$ cat src/rtl/mips_ctrl_pkg.sv
// Shared types and encodings for the multicycle MIPS control FSM.
package mips_ctrl_pkg;

   localparam int OPCODE_W = 6;

   typedef enum logic [3:0] {
      S_FETCH, S_FETCH_WAIT, S_DECODE, S_MEM_ADDR, S_MEM_READ, S_MEM_WAIT,
      S_LOAD_WB, S_MEM_WRITE, S_RTYPE_EXEC, S_RTYPE_WB, S_ITYPE_EXEC,
      S_ITYPE_WB, S_BRANCH, S_JUMP, S_HALT
   } ctrl_state_t;

   localparam logic [5:0] OP_RTYPE  = 6'h00;
   localparam logic [5:0] OP_REGIMM = 6'h01;
   localparam logic [5:0] OP_J      = 6'h02;
   localparam logic [5:0] OP_JAL    = 6'h03;
   localparam logic [5:0] OP_BEQ    = 6'h04;
   localparam logic [5:0] OP_BGTZ   = 6'h07;
   localparam logic [5:0] OP_ADDIU  = 6'h09;
   localparam logic [5:0] OP_ANDI   = 6'h0C;
   localparam logic [5:0] OP_ORI    = 6'h0D;
   localparam logic [5:0] OP_XORI   = 6'h0E;
   localparam logic [5:0] OP_IEXT   = 6'h10;
   localparam logic [5:0] OP_LW     = 6'h23;
   localparam logic [5:0] OP_SW     = 6'h2B;
   localparam logic [5:0] OP_HALT   = 6'h3F;

   localparam logic [5:0] FN_JR    = 6'h08;
   localparam logic [5:0] FN_MULT  = 6'h18;
   localparam logic [5:0] FN_MULTU = 6'h19;

   localparam logic [5:0] ALU_OP_RTYPE = 6'h00;
   localparam logic [5:0] ALU_OP_ADD   = 6'h09;

   localparam logic [1:0] SRCB_REG     = 2'd0;
   localparam logic [1:0] SRCB_FOUR    = 2'd1;
   localparam logic [1:0] SRCB_IMM     = 2'd2;
   localparam logic [1:0] SRCB_IMM_SH2 = 2'd3;

   localparam logic [1:0] PCSRC_ALU     = 2'd0;
   localparam logic [1:0] PCSRC_ALU_OUT = 2'd1;
   localparam logic [1:0] PCSRC_JUMP    = 2'd2;

   typedef struct packed {
      logic       pc_write_en;
      logic       i_or_d;
      logic       mem_write;
      logic       mem_to_reg;
      logic       ir_write;
      logic       reg_dst;
      logic       reg_write;
      logic       alu_src_a;
      logic [1:0] alu_src_b;
      logic [1:0] pc_source;
      logic [5:0] alu_op;
      logic       jump_and_link;
      logic       is_signed;
      logic       halted;
   } ctrl_t;

   function automatic logic is_itype_op(input logic [5:0] op);
      return (op >= OP_ADDIU && op <= OP_XORI) || op == OP_IEXT;
   endfunction

   function automatic logic is_branch_op(input logic [5:0] op);
      return op == OP_REGIMM || (op >= OP_BEQ && op <= OP_BGTZ);
   endfunction

   function automatic logic is_legal_op(input logic [5:0] op);
      return op == OP_RTYPE || op == OP_LW || op == OP_SW || op == OP_J ||
             op == OP_JAL || op == OP_HALT || is_itype_op(op) || is_branch_op(op);
   endfunction

endpackage

$ cat src/rtl/mips_ctrl_decode.sv
// Combinational state -> control vector decode; only BRANCH looks at branch_taken.
module mips_ctrl_decode
   import mips_ctrl_pkg::*;
(
   input  ctrl_state_t state,
   input  logic [5:0]  opcode,
   input  logic [5:0]  funct,
   input  logic        branch_taken,
   output ctrl_t       ctrl
);

   always_comb begin
      ctrl = '0;
      case (state)
         S_FETCH: begin
            ctrl.alu_src_b   = SRCB_FOUR;
            ctrl.alu_op      = ALU_OP_ADD;
            ctrl.pc_source   = PCSRC_ALU;
            ctrl.pc_write_en = 1'b1;
         end
         S_FETCH_WAIT: ctrl.ir_write = 1'b1;
         // Speculatively compute the branch target into ALU_OUT.
         S_DECODE: begin
            ctrl.alu_src_b = SRCB_IMM_SH2;
            ctrl.alu_op    = ALU_OP_ADD;
            ctrl.is_signed = 1'b1;
         end
         S_MEM_ADDR: begin
            ctrl.alu_src_a = 1'b1;
            ctrl.alu_src_b = SRCB_IMM;
            ctrl.is_signed = 1'b1;
            ctrl.alu_op    = ALU_OP_ADD;
         end
         // Address stays on ALU_OUT across the memory latency cycle.
         S_MEM_READ, S_MEM_WAIT: ctrl.i_or_d = 1'b1;
         S_LOAD_WB: begin
            ctrl.mem_to_reg = 1'b1;
            ctrl.reg_write  = 1'b1;
         end
         S_MEM_WRITE: begin
            ctrl.i_or_d    = 1'b1;
            ctrl.mem_write = 1'b1;
         end
         S_RTYPE_EXEC: begin
            ctrl.alu_src_a = 1'b1;
            ctrl.alu_src_b = SRCB_REG;
            ctrl.alu_op    = ALU_OP_RTYPE;
            if (funct == FN_JR) begin
               ctrl.pc_source   = PCSRC_ALU;
               ctrl.pc_write_en = 1'b1;
            end
         end
         S_RTYPE_WB: begin
            ctrl.alu_op    = ALU_OP_RTYPE;
            ctrl.reg_dst   = 1'b1;
            ctrl.reg_write = 1'b1;
         end
         S_ITYPE_EXEC: begin
            ctrl.alu_src_a = 1'b1;
            ctrl.alu_src_b = SRCB_IMM;
            ctrl.alu_op    = opcode;
            ctrl.is_signed = !(opcode == OP_ANDI || opcode == OP_ORI || opcode == OP_XORI);
         end
         S_ITYPE_WB: begin
            ctrl.alu_op    = opcode;
            ctrl.reg_write = 1'b1;
         end
         S_BRANCH: begin
            ctrl.alu_src_a   = 1'b1;
            ctrl.alu_src_b   = SRCB_REG;
            ctrl.alu_op      = opcode;
            ctrl.pc_source   = PCSRC_ALU_OUT;
            ctrl.pc_write_en = branch_taken;
         end
         S_JUMP: begin
            ctrl.pc_source   = PCSRC_JUMP;
            ctrl.pc_write_en = 1'b1;
            if (opcode == OP_JAL) begin
               ctrl.jump_and_link = 1'b1;
               ctrl.reg_write     = 1'b1;
            end
         end
         S_HALT: ctrl.halted = 1'b1;
         default: ;
      endcase
   end

endmodule

$ cat src/rtl/mips_controller.sv
// Multicycle MIPS control FSM. Define MIPS_CTRL_ILLEGAL_TRAP_EN to trap
// undefined opcodes into HALT with a sticky illegal_op flag.
module mips_controller
   import mips_ctrl_pkg::*;
#(
   parameter int OPCODE_W = 6
) (
   input  logic                clk,
   input  logic                rst,
   input  logic [OPCODE_W-1:0] opcode,
   input  logic [OPCODE_W-1:0] funct,
   input  logic                branch_taken,
   output logic                pc_write_en,
   output logic                i_or_d,
   output logic                mem_write,
   output logic                mem_to_reg,
   output logic                ir_write,
   output logic                reg_dst,
   output logic                reg_write,
   output logic                alu_src_a,
   output logic [1:0]          alu_src_b,
   output logic [1:0]          pc_source,
   output logic [OPCODE_W-1:0] alu_op,
   output logic                jump_and_link,
   output logic                is_signed,
   output logic                halted
`ifdef MIPS_CTRL_ILLEGAL_TRAP_EN
   ,
   output logic                illegal_op
`endif
);

   ctrl_state_t state, next_state;
   ctrl_t       ctrl, ctrl_out;

   always_comb begin
      next_state = S_FETCH;
      case (state)
         S_FETCH:      next_state = S_FETCH_WAIT;
         S_FETCH_WAIT: next_state = S_DECODE;
         S_DECODE: begin
            if (opcode == OP_LW || opcode == OP_SW) next_state = S_MEM_ADDR;
            else if (opcode == OP_RTYPE)            next_state = S_RTYPE_EXEC;
            else if (is_itype_op(opcode))           next_state = S_ITYPE_EXEC;
            else if (is_branch_op(opcode))          next_state = S_BRANCH;
            else if (opcode == OP_J || opcode == OP_JAL) next_state = S_JUMP;
            else if (opcode == OP_HALT)             next_state = S_HALT;
`ifdef MIPS_CTRL_ILLEGAL_TRAP_EN
            else                                    next_state = S_HALT;
`else
            else                                    next_state = S_FETCH;
`endif
         end
         S_MEM_ADDR:   next_state = (opcode == OP_SW) ? S_MEM_WRITE : S_MEM_READ;
         S_MEM_READ:   next_state = S_MEM_WAIT;
         S_MEM_WAIT:   next_state = S_LOAD_WB;
         S_RTYPE_EXEC: next_state = (funct == FN_JR || funct == FN_MULT || funct == FN_MULTU)
                                    ? S_FETCH : S_RTYPE_WB;
         S_ITYPE_EXEC: next_state = S_ITYPE_WB;
         S_HALT:       next_state = S_HALT;
         default:      next_state = S_FETCH;
      endcase
   end

   always_ff @(posedge clk) begin
      if (rst) state <= S_FETCH;
      else     state <= next_state;
   end

`ifdef MIPS_CTRL_ILLEGAL_TRAP_EN
   logic illegal_q;
   always_ff @(posedge clk) begin
      if (rst)                                          illegal_q <= 1'b0;
      else if (state == S_DECODE && !is_legal_op(opcode)) illegal_q <= 1'b1;
   end
   assign illegal_op = illegal_q & ~rst;
`endif

   mips_ctrl_decode u_decode (
      .state        (state),
      .opcode       (opcode),
      .funct        (funct),
      .branch_taken (branch_taken),
      .ctrl         (ctrl)
   );

   // Strobes are quiet for the whole reset window, not just after the edge.
   assign ctrl_out      = rst ? '0 : ctrl;
   assign pc_write_en   = ctrl_out.pc_write_en;
   assign i_or_d        = ctrl_out.i_or_d;
   assign mem_write     = ctrl_out.mem_write;
   assign mem_to_reg    = ctrl_out.mem_to_reg;
   assign ir_write      = ctrl_out.ir_write;
   assign reg_dst       = ctrl_out.reg_dst;
   assign reg_write     = ctrl_out.reg_write;
   assign alu_src_a     = ctrl_out.alu_src_a;
   assign alu_src_b     = ctrl_out.alu_src_b;
   assign pc_source     = ctrl_out.pc_source;
   assign alu_op        = ctrl_out.alu_op;
   assign jump_and_link = ctrl_out.jump_and_link;
   assign is_signed     = ctrl_out.is_signed;
   assign halted        = ctrl_out.halted;

endmodule

$ cat config.mk
export PLATFORM = ihp-sg13g2
export DESIGN_NAME = mips_controller
export DESIGN_NICKNAME = d
export VERILOG_FILES = /design/src/rtl/mips_ctrl_pkg.sv /design/src/rtl/mips_ctrl_decode.sv /design/src/rtl/mips_controller.sv
export SDC_FILE = /design/constraint.sdc
export NUM_CORES = 1
export LEC_CHECK = 0
export BUFFER_PORTS_ARGS = -buffer_cell sg13g2_buf_2
export CAP_MARGIN = 30
export CELL_PAD_IN_SITES_DETAIL_PLACEMENT = 0
export CELL_PAD_IN_SITES_GLOBAL_PLACEMENT = 1
export CORE_MARGIN = 20
export CORE_UTILIZATION = 33
export CTS_CLUSTER_SIZE = 7
export DETAILED_ROUTE_END_ITERATION = 16
export PLACE_DENSITY_LB_ADDON = 0.1
export SYNTH_ARGS = -nofsm -noshare
export SYNTH_HDL_FRONTEND = slang
export SYNTH_SLANG_ARGS = --single-unit
$ cat constraint.sdc
create_clock -name clk -period 1 [get_ports clk]
set_clock_uncertainty 0.05 [all_clocks]
set_input_delay 0.1 -clock clk [delete_from_list [all_inputs] [get_ports clk]]
set_output_delay 0.1 -clock clk [all_outputs]
set_load 0.01 [all_outputs]
# Word level (Yosys, flattened, before mapping)
# Cells that the tools add are included.
word_totals:
  register_bits: 4
  out_inout_bits: 21
op_classes:
  order_cmp: 4
  eq_ne: 27
  n_mux: 26
  n_reduce_logical: 21
ops:
  columns: ["cell", "count"]
  rows:
  - ["4-bit case mux with 9 select lines", 1]
  - ["4-bit == test (second input constant)", 7]
  - ["4-bit two-way mux", 7]
  - ["6-bit by 4-bit == test with 1-bit output (second input constant)", 4]
  - ["21-bit two-way mux", 1]
  - ["6-bit by 5-bit == test with 1-bit output (second input constant)", 3]
  - ["6-bit == test (second input constant)", 3]
  - ["4-bit by 3-bit == test with 1-bit output (second input constant)", 4]
  - ["6-bit by 2-bit == test with 1-bit output (second input constant)", 2]
  - ["6-bit case mux with 2 select lines", 1]
  - ["3-bit OR reduction", 4]
  - ["1-bit two-way mux", 10]
  - ["4-bit by 2-bit == test with 1-bit output (second input constant)", 2]
  - ["1-bit logical OR", 8]
  - ["6-bit by 1-bit == test with 1-bit output (second input constant)", 1]
  - ["6-bit by 3-bit >= comparator with 1-bit output (second input constant)", 1]
  - ["6-bit by 4-bit >= comparator with 1-bit output (second input constant)", 1]
  - ["6-bit by 3-bit less-or-equal comparator with 1-bit output (second input constant)", 1]
  - ["6-bit by 4-bit less-or-equal comparator with 1-bit output (second input constant)", 1]
  - ["6-bit logical NOT", 1]
  - ["2-bit case mux with 3 select lines", 1]
  - ["2-bit OR reduction", 3]
  - ["4-bit by 1-bit == test with 1-bit output (second input constant)", 1]
  - ["4-bit logical NOT", 1]
  - ["7 further kinds", 9]

# Depth between registers and ports, before layout
# Gate-level depths: netlist (run 1).
logic_depth:
  word_depth: 8
  ltp_mapped: 6

# Cells and area by module
# From an unflattened synthesis (run 1), not the netlist that was laid out.
unflattened:
  cells_unflattened: 169
  hier_area_um2: 1756.3
by_module_without_submodules:
  columns: ["mod", "instances", "cells_each", "area_per_inst_um2"]
  rows:
  - ["mips_controller", 1, 102, 1133.9]
  - ["mips_ctrl_decode", 1, 67, 622.3]

# Worst setup path after synthesis (run 1)
# Ideal clock, no wire load.
synth_timing:
  path_kind: "register to register"
  from: "register state[2]"
  to: "register state[0]"
  setup_time_ns: 0.139
  arrival_ns: 0.737
  setup_slack_ns: 0.074
  stages_incl_launch_ff: 7
  cell_sequence: "dfrbpq_1 buf_8 nor2_2 nand2_2 nor3_2 nand4_1 a221oi_1"
synth_between:
  elab_chain_len: 2
synth_rtl:
  columns: ["element", "line", "rtl"]
  rows:
  - ["from (decl)", "mips_controller.sv:33", "ctrl_state_t state, next_state;"]
  - ["from (signal assigned)", "mips_controller.sv:67", "else state <= next_state;"]
  - ["4-bit == test (tied with other cells)", "mips_controller.sv:38", "case (state)"]
  - ["4-bit case mux with 9 select lines *", "mips_controller.sv:38", null]
# Mark *: on every way between the ends. The rest lies on a longest branch, timed or not.
# A chain may end at the register's enable or synchronous reset.

# Final worst setup path (run 1)
layout_timing:
  from: "register state[3]"
  to: "output port alu_src_a"
layout_between:
  elab_chain_len: 4
layout_rtl:
  columns: ["element", "line", "rtl"]
  rows:
  - ["4-bit by 2-bit == test with 1-bit output or 4-bit == test (tied branches)", "mips_ctrl_decode.sv:14", "case (state)"]
  - ["4-bit OR reduction (no line) *", null, null]
  - ["1-bit two-way mux *", "mips_ctrl_decode.sv:14", null]
  - ["21-bit two-way mux *", "mips_controller.sv:88", "assign ctrl_out = rst ? '0 : ctrl;"]
  - ["to (decl)", "mips_controller.sv:20", "output logic alu_src_a,"]
# Marked as above.

==> impl_results.md, run 1 <==
* Die area at 0.0114 mm2
* Fin cells at 230
* Multi-input logic area at 0.00113 mm2
* Max frequency at 905 MHz
* Max-fanout violation count at 0
* Placed cells at 209
* Starting density of the core at 34.5%
* Largest net degree at the start of global routing at 9
* Share of the synthesized area in the top cell type at 13.3%
* Clk sinks at 4
* Largest registers: state: 4 flops
* Fin crit share at 111%
* Post-synth top area cell: dfrbpq_1
* Filler Cell Count at 277
* Area delta synth->final at 56.8%
* Synth warn at 1
* DRT Wirelength at 5140 um
* Cells after Synth at 135
* Synth cell types at 31
* Status: finished with violations
* CTS root buf: buf_2
* Gpl congestion at 0.551
* Worst-path fanout max at 7
* Max-slew violations at 0
* Share of the yosys chip area belonging to registers at 13.3%
* Post-DRT Antenna Nets at 0
* Largest Register: state
* Maximum vdd ir drop at 1.77 mV
* Worst Slack Setup Final at -0.105 ns
* Num CTS Buffers at 3
* Area contributors post-synth: dfrbpq_1 13%, nor2_1 8.8%, nor3_1 7.4%, o21ai_1 7.4%, buf_8 6.4%
* Relative slew slack at 91.7%
* Design area at 0.00232 mm2
* Final HPWL DP at 3910 um
* CP startpoint kind: register
* Via count at 1325
* Grt total ovfl at 0
* Max-cap viol count at 0
* H-tree level count at 1
* Clock Pin Slew Worst Setup and Hold Paths at 0.04 ns
* DR pass1 iterations at 6
* Clock Tree Buf Depth at 2
* DR WL/cell at 22.4 um
* Total power at 0.751 mW
* Io pins at 36
* Top FF cell, synth: dfrbpq_1
* Pwr dens at 324 mW/mm2
* DP Area at 0.00202 mm2
* Final Setup Violations at 17
* WS Path Type: reg2out
* Core ar. at 0.00429 mm2
* Tmin final at 1.11 ns
* Fin Hold WS at 0.161 ns
* Syn avg cell area at 11.0 um2
* Cell Area, Synth at 0.00148 mm2
* Port Buffer Count at 35
* Cts-stage hold buffer count at 0
* Leak pwr at 132 nW
* N_taps at 0
* Final net count at 247
* GRT Util Overall at 6.20%
* Initial antenna violation count at 0
* # rows at 17
* Diode count at 0
* Final setup TNS at -0.706 ns
* Final Hold Fails at 0
* CTS tree: built
* Routed vias/inst at 5.76
* Yosys reg bits at 4
* Least-Margin Pin Slew at 0.208 ns
* Max reg flops at 4
* Initial drt markers at 81
* First-pass GRT wire length at 7650 um
* Data arrival, critical path at 0.96 ns
* Worst hold path class: in2reg
* Worst Path Required at 0.85 ns
* Clock latency on the worst-skew pair at 0.15 ns
* Failing checks: setup timing
* Commonest cells after routing, fill and taps aside: 55 x buf_2, 45 x buf_1, 17 x nor2_1
* Vias in the first global route at 1324
* Sequential Area at 203 um2
* CP Capture Type: output port
* Residual DRC at 0
* Leading cell type in the layout, fill and taps excluded: buf_2
* RSZ-0062 raised after global routing: yes
* Die Wd at 107 um
* Fraction of layout cells with a size suffix above 1 at 37.8%
* Die Y at 107 um
path summary, 6_finish.rpt:
| check | from | to | slack (ns) | depth (start not counted) |
|---|---|---|---|---|
| max reg2reg | state[0]$_SDFF_PP0_ | state[1]$_SDFF_PP0_ | -0.04 | 7 |
| max | state[3]$_SDFF_PP0_ | alu_src_a | -0.11 | 6 |
| min reg2reg | state[0]$_SDFF_PP0_ | state[3]$_SDFF_PP0_ | 0.37 | 3 |
| min | rst | state[1]$_SDFF_PP0_ | 0.16 | 3 |
where the power goes:
group	internal [mW]	switching (mW)
registers	0.239	0.0164
clock network	0.0586	0.0480
logic	0.182	0.207
worst max-delay path, cell delays in order, from the launching register on:
cell	delay, ns
dfrbpq_2	0.24
buf_4	0.15
nand2_1	0.06
o21ai_1	0.06
a22oi_1	0.13
nor2_1	0.08
buf_2	0.10
cell families (layout without fill, tap and decap cells):
group / Yosys count / count (layout) / synth area share (%)
buf+inv: 20 / 112 / 14.5
flops: 4 / 4 / 13.3
other cells: 1 / 4 / 0.491
simple gates: 80 / 80 / 50.4
compound gates: 29 / 29 / 20.4
xor+xnor: 1 / 1 / 0.982
through the flow:
step / util [%] / setup WS [ns]
after floorplan: - / 0.0738
after global placement: 47.2 / -0.0323
after detailed placement: 47.2 / -0.0464
after CTS: 51.3 / -0.0736
after global routing: 54.1 / -0.163
final: 54.1 / -0.105
repair_timing:
item                                    CTS  global route
cloned                                    0             0
endpoints found under the setup margin   22            24
gates resized for setup                  21            18
setup buffers                            10            11
pin swaps                                 8            18
routing by layer:
metal	track usage [%]	wire, um	vias up	share of wire [%]
Metal5	0	0	-	0
Metal4	0	142	0	2.8
Metal3	10.3	2300	34	45
Metal2	15.1	2700	627	53
Metal1	-	-	664	-
synth_stat cells (4+ instances only):
| cell type | instances |
|---|---|
| a21oi_1 | 4 |
| nand3_1 | 4 |
| nor2_1 | 18 |
| nor4_1 | 5 |
| dfrbpq_1 | 4 |
| nand2_1 | 12 |
| buf_8 | 4 |
| and2_1 | 6 |
| o21ai_1 | 12 |
| a22oi_1 | 8 |
| nor3_1 | 12 |
| inv_1 | 8 |
final cells by class:
cell class / instances / area share, %
Tie cell: 4 / 1.25
Clock buffer: 3 / 1.17
Inverter: 9 / 2.90
Timing Repair Buffer: 100 / 37.1
Multi-Input combinational cell: 110 / 48.8
Sequential cell: 4 / 8.76
No activity file was read; power rests on OpenSTA's default activity.
==> run 2: changes to the inputs <==
--- a/config.mk
+++ b/config.mk
@@ -12,5 +12,6 @@
 export CORE_MARGIN = 20
-export CORE_UTILIZATION = 33
+export CORE_UTILIZATION = 36
 export CTS_CLUSTER_SIZE = 7
 export DETAILED_ROUTE_END_ITERATION = 16
+export MAX_ROUTING_LAYER = Metal4
 export PLACE_DENSITY_LB_ADDON = 0.1
==> constraint.sdc (replaced) <==
create_clock -name clk -period 1.1 [get_ports clk]
set_clock_uncertainty 0.05 [all_clocks]
set_input_delay 0.11 -clock clk [delete_from_list [all_inputs] [get_ports clk]]
set_output_delay 0.11 -clock clk [all_outputs]
set_load 0.05 [all_outputs]
==> impl_results.md, run 2 (synthesis gave the netlist of run 1 again) <==
* Status: finished with violations
* Failing checks: setup timing
* DR WL/cell at 21.9 um
* Largest registers: state: 4 flops
* Diode count at 0
* Worst path max stage delay at 0.24 ns
* Data arrival, critical path at 1.04 ns
* CTS tree: built
* Design area at 0.00239 mm2
* Port Buffer Count at 35
* First-pass GRT wire length at 6950 um
* Largest net degree at the start of global routing at 9
* Starting density of the core at 38.3%
* Max-fanout violation count at 0
* Routed vias/inst at 5.76
* GRT Util Overall at 8.11%
* Area delta synth->final at 61.5%
* H-tree level count at 1
* Top cell family by delay on the critical path: compound AO/OA/AOI/OAI gates
* Slowest cell on the critical path: a221oi_1
* CTS root buf: buf_2
* Max frequency at 893 MHz
* Worst Slack Setup Final at -0.0198 ns
* Critical path, cell by cell: buf_8 -> buf_1 -> o21ai_1 -> nand4_1 -> a221oi_1
* Worst Path Required at 1.02 ns
* Residual DRC at 0
* Largest Register: state
* Leak pwr at 113 nW
* Initial antenna violation count at 0
* Max-cap viol count at 0
* Filler Cell Count at 207
* Final net count at 228
* Final Setup Violations at 1
* RSZ-0062 raised after global routing: yes
* Pwr dens at 307 mW/mm2
* Gpl congestion at 0.652
* Maximum vdd ir drop at 1.75 mV
* Num CTS Buffers at 3
* Max reg flops at 4
* Placement Setup Slack at 0.0102 ns
* Final HPWL DP at 3610 um
* Clock latency on the worst-skew pair at 0.14 ns
* Worst hold path class: in2reg
* Via count at 1215
* Core ar. at 0.00386 mm2
* Die Y at 104 um
* Least-Margin Pin Slew at 0.252 ns
* Die area at 0.0108 mm2
* Die Wd at 104 um
* DR pass1 iterations at 4
* Initial drt markers at 53
* Relative slew slack at 89.9%
* Tmin final at 1.12 ns
* Clk sinks at 4
* Max-slew violations at 0
* Fraction of layout cells with a size suffix above 1 at 37.9%
* Vias in the first global route at 1168
* DRT Wirelength at 4620 um
* Grt total ovfl at 0
* Leading cell type in the layout, fill and taps excluded: buf_1
* Clock Pin Slew Worst Setup and Hold Paths at 0.03 ns
* CP Buf/Inv Count at 2
* WS Path Type: reg2reg
* Io pins at 36
* N_taps at 0
* DP Area at 0.00197 mm2
* CP startpoint kind: register
* Worst-path fanout max at 5
* CP Capture Type: register
* Commonest cells after routing, fill and taps aside: 37 x buf_1, 25 x buf_2, 13 x nor2_1
* Fin crit share at 102%
* # rows at 16
* Clock Tree Buf Depth at 2
* Post-DRT Antenna Nets at 0
* Final Hold Fails at 0
==> run 2: cell count changes in the layout (fill, tap and decap cells not counted), moves of 3 or more <==
cell	delta
nand2_2	-3
buf_2	-30
nor2_1	-4
buf_1	-8
buf_4	+9
buf_8	+10
nand2_1	+3
nor2_2	+4
==> run 2: where the power goes <==
group          switching (mW)  internal [mW]
clock                  0.0365         0.0531
sequential             0.0180          0.217
combinational           0.233          0.176
total                   0.287          0.446
==> run 2: repair_timing <==
| action | in CTS | in global routing |
|---|---|---|
| gates resized for setup | 23 | 30 |
| endpoints found under the setup margin | 19 | 19 |
| hold buffers | 0 | 0 |
| setup buffers | 3 | 11 |
| pin swaps | 2 | 14 |
| hold endpoints to repair | 0 | 0 |
==> run 2: layer usage <==
layer   track usage (%)  wire (um)  vias to the layer above
Metal3             9.45       2030                       29
Metal5                -          0                        -
Metal4                0        146                        0
Metal1                -          -                      629
Metal2             14.4       2450                      557
==> run 2: worst paths after layout <==
kind / from / endpoint / slack [ns] / cells after the start
min: rst / state[1]$_SDFF_PP0_ / 0.13 / 2
max reg2reg: state[1]$_SDFF_PP0_ / state[0]$_SDFF_PP0_ / -0.02 / 5
min reg2reg: state[0]$_SDFF_PP0_ / state[2]$_SDFF_PP0_ / 0.42 / 3
max: state[1]$_SDFF_PP0_ / state[0]$_SDFF_PP0_ / -0.02 / 5
==> run 2: metrics by stage <==
stage	hold slack (ns)	std cells	TNS [ns]	power, mW	utilization [%]
final	0.127	211	-0.0198	0.733	61.8
after global routing	0.141	211	-0.480	0.774	61.8
after CTS	0.122	200	0	0.676	55.2
after detailed placement	0.265	194	0	0.556	51.1
after global placement	0.253	194	0	0.553	51.1
after floorplan	0.178	138	-0.461	0.449	-
==> run 2: cell type report <==
| cell class | instances | area [um2] | share of cell area [%] |
|---|---|---|---|
| Clock buffer | 3 | 27.2 | 1.14 |
| Inverter | 9 | 65.3 | 2.74 |
| Multi-Input combinational cell | 110 | 1170 | 48.9 |
| Sequential cell | 4 | 203 | 8.51 |
| Tie cell | 4 | 29.0 | 1.22 |
| Timing Repair Buffer | 81 | 896 | 37.5 |
==> run 3: changes to the inputs <==
- ABC_AREA: not set -> 1
- CORE_AREA: not set -> 20 20 83 86
- CORE_MARGIN: 20 -> not set
- CORE_UTILIZATION: 36 -> not set
- DIE_AREA: not set -> 0 0 103 106
==> impl_results.md, run 3 <==
* Status: finished with violations
* Failing checks: setup timing
* Area contributors post-synth: dfrbpq_1 17%, nor2_1 14%, nor3_1 11%, nand2_1 9.2%, inv_1 7.8%
* Largest net degree at the start of global routing at 9
* Share of the yosys chip area belonging to registers at 16.6%
* Final Hold Fails at 0
* Clock latency on the worst-skew pair at 0.14 ns
* Clk sinks at 4
* Worst hold path class: in2reg
* Num CTS Buffers at 3
* Clock Pin Slew Worst Setup and Hold Paths at 0.03 ns
* Relative slew slack at 91.4%
* WS Path Type: reg2out
* Clock Tree Buf Depth at 2
* Fin Hold WS at 0.221 ns
* GRT Util Overall at 7.20%
* Max reg flops at 4
* Worst-path fanout max at 4
* DP Area at 0.00161 mm2
* R2R Path Start: state[1]$_SDFF_PP0_
* Io pins at 36
* Final Setup Violations at 17
* Maximum vdd ir drop at 6.19 mV
* Placement Setup Slack at -0.0740 ns
* Reg2Reg Setup Slack at -0.08 ns
* CP startpoint kind: register
* Top FF cell, synth: dfrbpq_1
* RSZ-0062 raised after global routing: yes
* Top-count cell post-synth: nor2_1
* Leading cell type in the layout, fill and taps excluded: buf_1
* H-tree level count at 1
* # rows at 16
* Residual DRC at 0
* Final setup TNS at -1.41 ns
* Largest registers: state: 4 flops
* Mux cell area share after synthesis at 0%
* Hold Path Cell Cnt at 4
* Final net count at 218
* Yosys reg bits at 4
* Largest family of logic cells by synthesized area: simple AND/OR/NAND/NOR gates
* Max-fanout violation count at 0
* Fin crit share at 112%
* Xor/xnor share of the synthesized area at 0%
* Metal2 GRT Util at 13.8%
* Leak pwr at 113 nW
* Post-DRT Antenna Nets at 0
* Placed cells at 166
* Cells after Synth at 122
* Initial antenna violation count at 0
* Worst Slack Setup Final at -0.128 ns
* Initial drt markers at 44
* Post-synthesis compound-gate area fraction at 14.7%
* Grt total ovfl at 0
* Multi-input logic area at 960 um2
* Diode count at 0
* Pwr dens at 311 mW/mm2
* CTS root buf: buf_2
* Starting density of the core at 31.3%
* Core ar. at 0.00377 mm2
* Synth warn at 1
* Synth cell types at 24
* Via count at 1059
* Metal3 Track Usage GR at 7.60%
* CP Capture Type: output port
* Largest Register: state
* First-pass GRT wire length at 6160 um
* Max frequency at 814 MHz
* Worst Path Required at 0.94 ns
* Design area at 0.00227 mm2
* Grt peak-use layer: Metal2
* Cell Area, Synth at 0.00118 mm2
* Worst hold start: opcode[2]
* Reg2reg path depth at 10
* DRT Wirelength at 4180 um
* Hold Crit Endpoint: state[0]$_SDFF_PP0_
* Die Wd at 103 um
* Share of the synthesized area in the top cell type at 16.6%
* Metal4 usage at 0%
* N_taps at 0
* Max-cap viol count at 0
* Area delta synth->final at 91.6%
* CTS tree: built
* Max-slew violations at 0
* Die Y at 106 um
* Routed vias/inst at 5.24
* Commonest cells after routing, fill and taps aside: 33 x buf_1, 26 x buf_2, 17 x buf_8
* Final HPWL DP at 3180 um
* Post-synth top area cell: dfrbpq_1
* Gpl congestion at 0.608
* Data arrival, critical path at 1.07 ns
* Sequential Area at 203 um2
* Filler Cell Count at 221
* Tmin final at 1.23 ns
* Vias in the first global route at 984
* Commonest cells in the netlist: 23 x nor2_1, 17 x inv_1, 15 x nand2_1
* DR WL/cell at 20.7 um
* Die area at 0.0109 mm2
* Port Buffer Count at 35
* DR pass1 iterations at 4
* Fraction of layout cells with a size suffix above 1 at 47.0%
* Simple-Gate Fraction of Synth Area at 55.4%
* Worst r2r dst: state[0]$_SDFF_PP0_
* Least-Margin Pin Slew at 0.216 ns
* Syn avg cell area at 9.70 um2
* Fin cells at 202
## run 3: kinds of logic (layout without fill, tap and decap cells)
logic type	after synthesis	after routing
buffers and inverters	24	101
AND/OR/NAND/NOR	76	76
flip-flops	4	4
other	1	4
AO/OA/AOI/OAI	17	17
## run 3: what timing repair did
action | in CTS | in global routing
resized for setup | 38 | 26
setup endpoints to repair | 12 | 23
hold buffers | 0 | 0
setup buffers | 17 | 19
pin swaps | 12 | 21
## run 3: metal layers
metal / part of all wire, % / wire length, um
Metal5: 0 / 0
Metal2: 57 / 2360
Metal4: 2.9 / 121
Metal3: 40 / 1690
## run 3: critical path, cell delays in order (launching register included)
cell and delay [ns]:
dfrbpq_2 0.21, inv_4 0.03, nand2_2 0.07, nor2_2 0.09, nand2_2 0.07, o21ai_1 0.09, inv_2 0.10, nor3_2 0.14
buf_8 0.12
## run 3: worst max path at each step
| stage | start | endpoint | slack (ns) | cells after the start |
|---|---|---|---|---|
| after floorplan | state[1]$_SDFF_PP0_ | alu_op[1] | -0.14 | 7 |
| after global placement | opcode[5] | reg_write | -0.03 | 7 |
| after detailed placement | opcode[5] | reg_write | -0.07 | 7 |
| after CTS | state[3]$_SDFF_PP0_ | alu_op[2] | -0.07 | 7 |
| after global routing | state[1]$_SDFF_PP0_ | alu_op[1] | -0.25 | 8 |
| final | state[1]$_SDFF_PP0_ | alu_op[1] | -0.13 | 8 |
## run 3: stage by stage
step | util, % | power, mW
after floorplan | - | 0.407
after global routing | 60.0 | 0.749
final | 60.0 | 0.705
after global placement | 42.7 | 0.493
after CTS | 53.4 | 0.651
after detailed placement | 42.7 | 0.492
## run 3: report_power, final
| group | switching, mW | total, mW | internal, mW |
|---|---|---|---|
| registers | 0.0126 | 0.231 | 0.218 |
| clock network | 0.0381 | 0.102 | 0.0634 |
| logic | 0.210 | 0.373 | 0.162 |
## run 3: area by class of cell
type | count | area share (%)
Multi-Input combinational cell | 93 | 42.4
Timing Repair Buffer | 75 | 39.1
Sequential cell | 4 | 8.97
Inverter | 22 | 6.81
Clock buffer | 4 | 1.52
Tie cell | 4 | 1.28
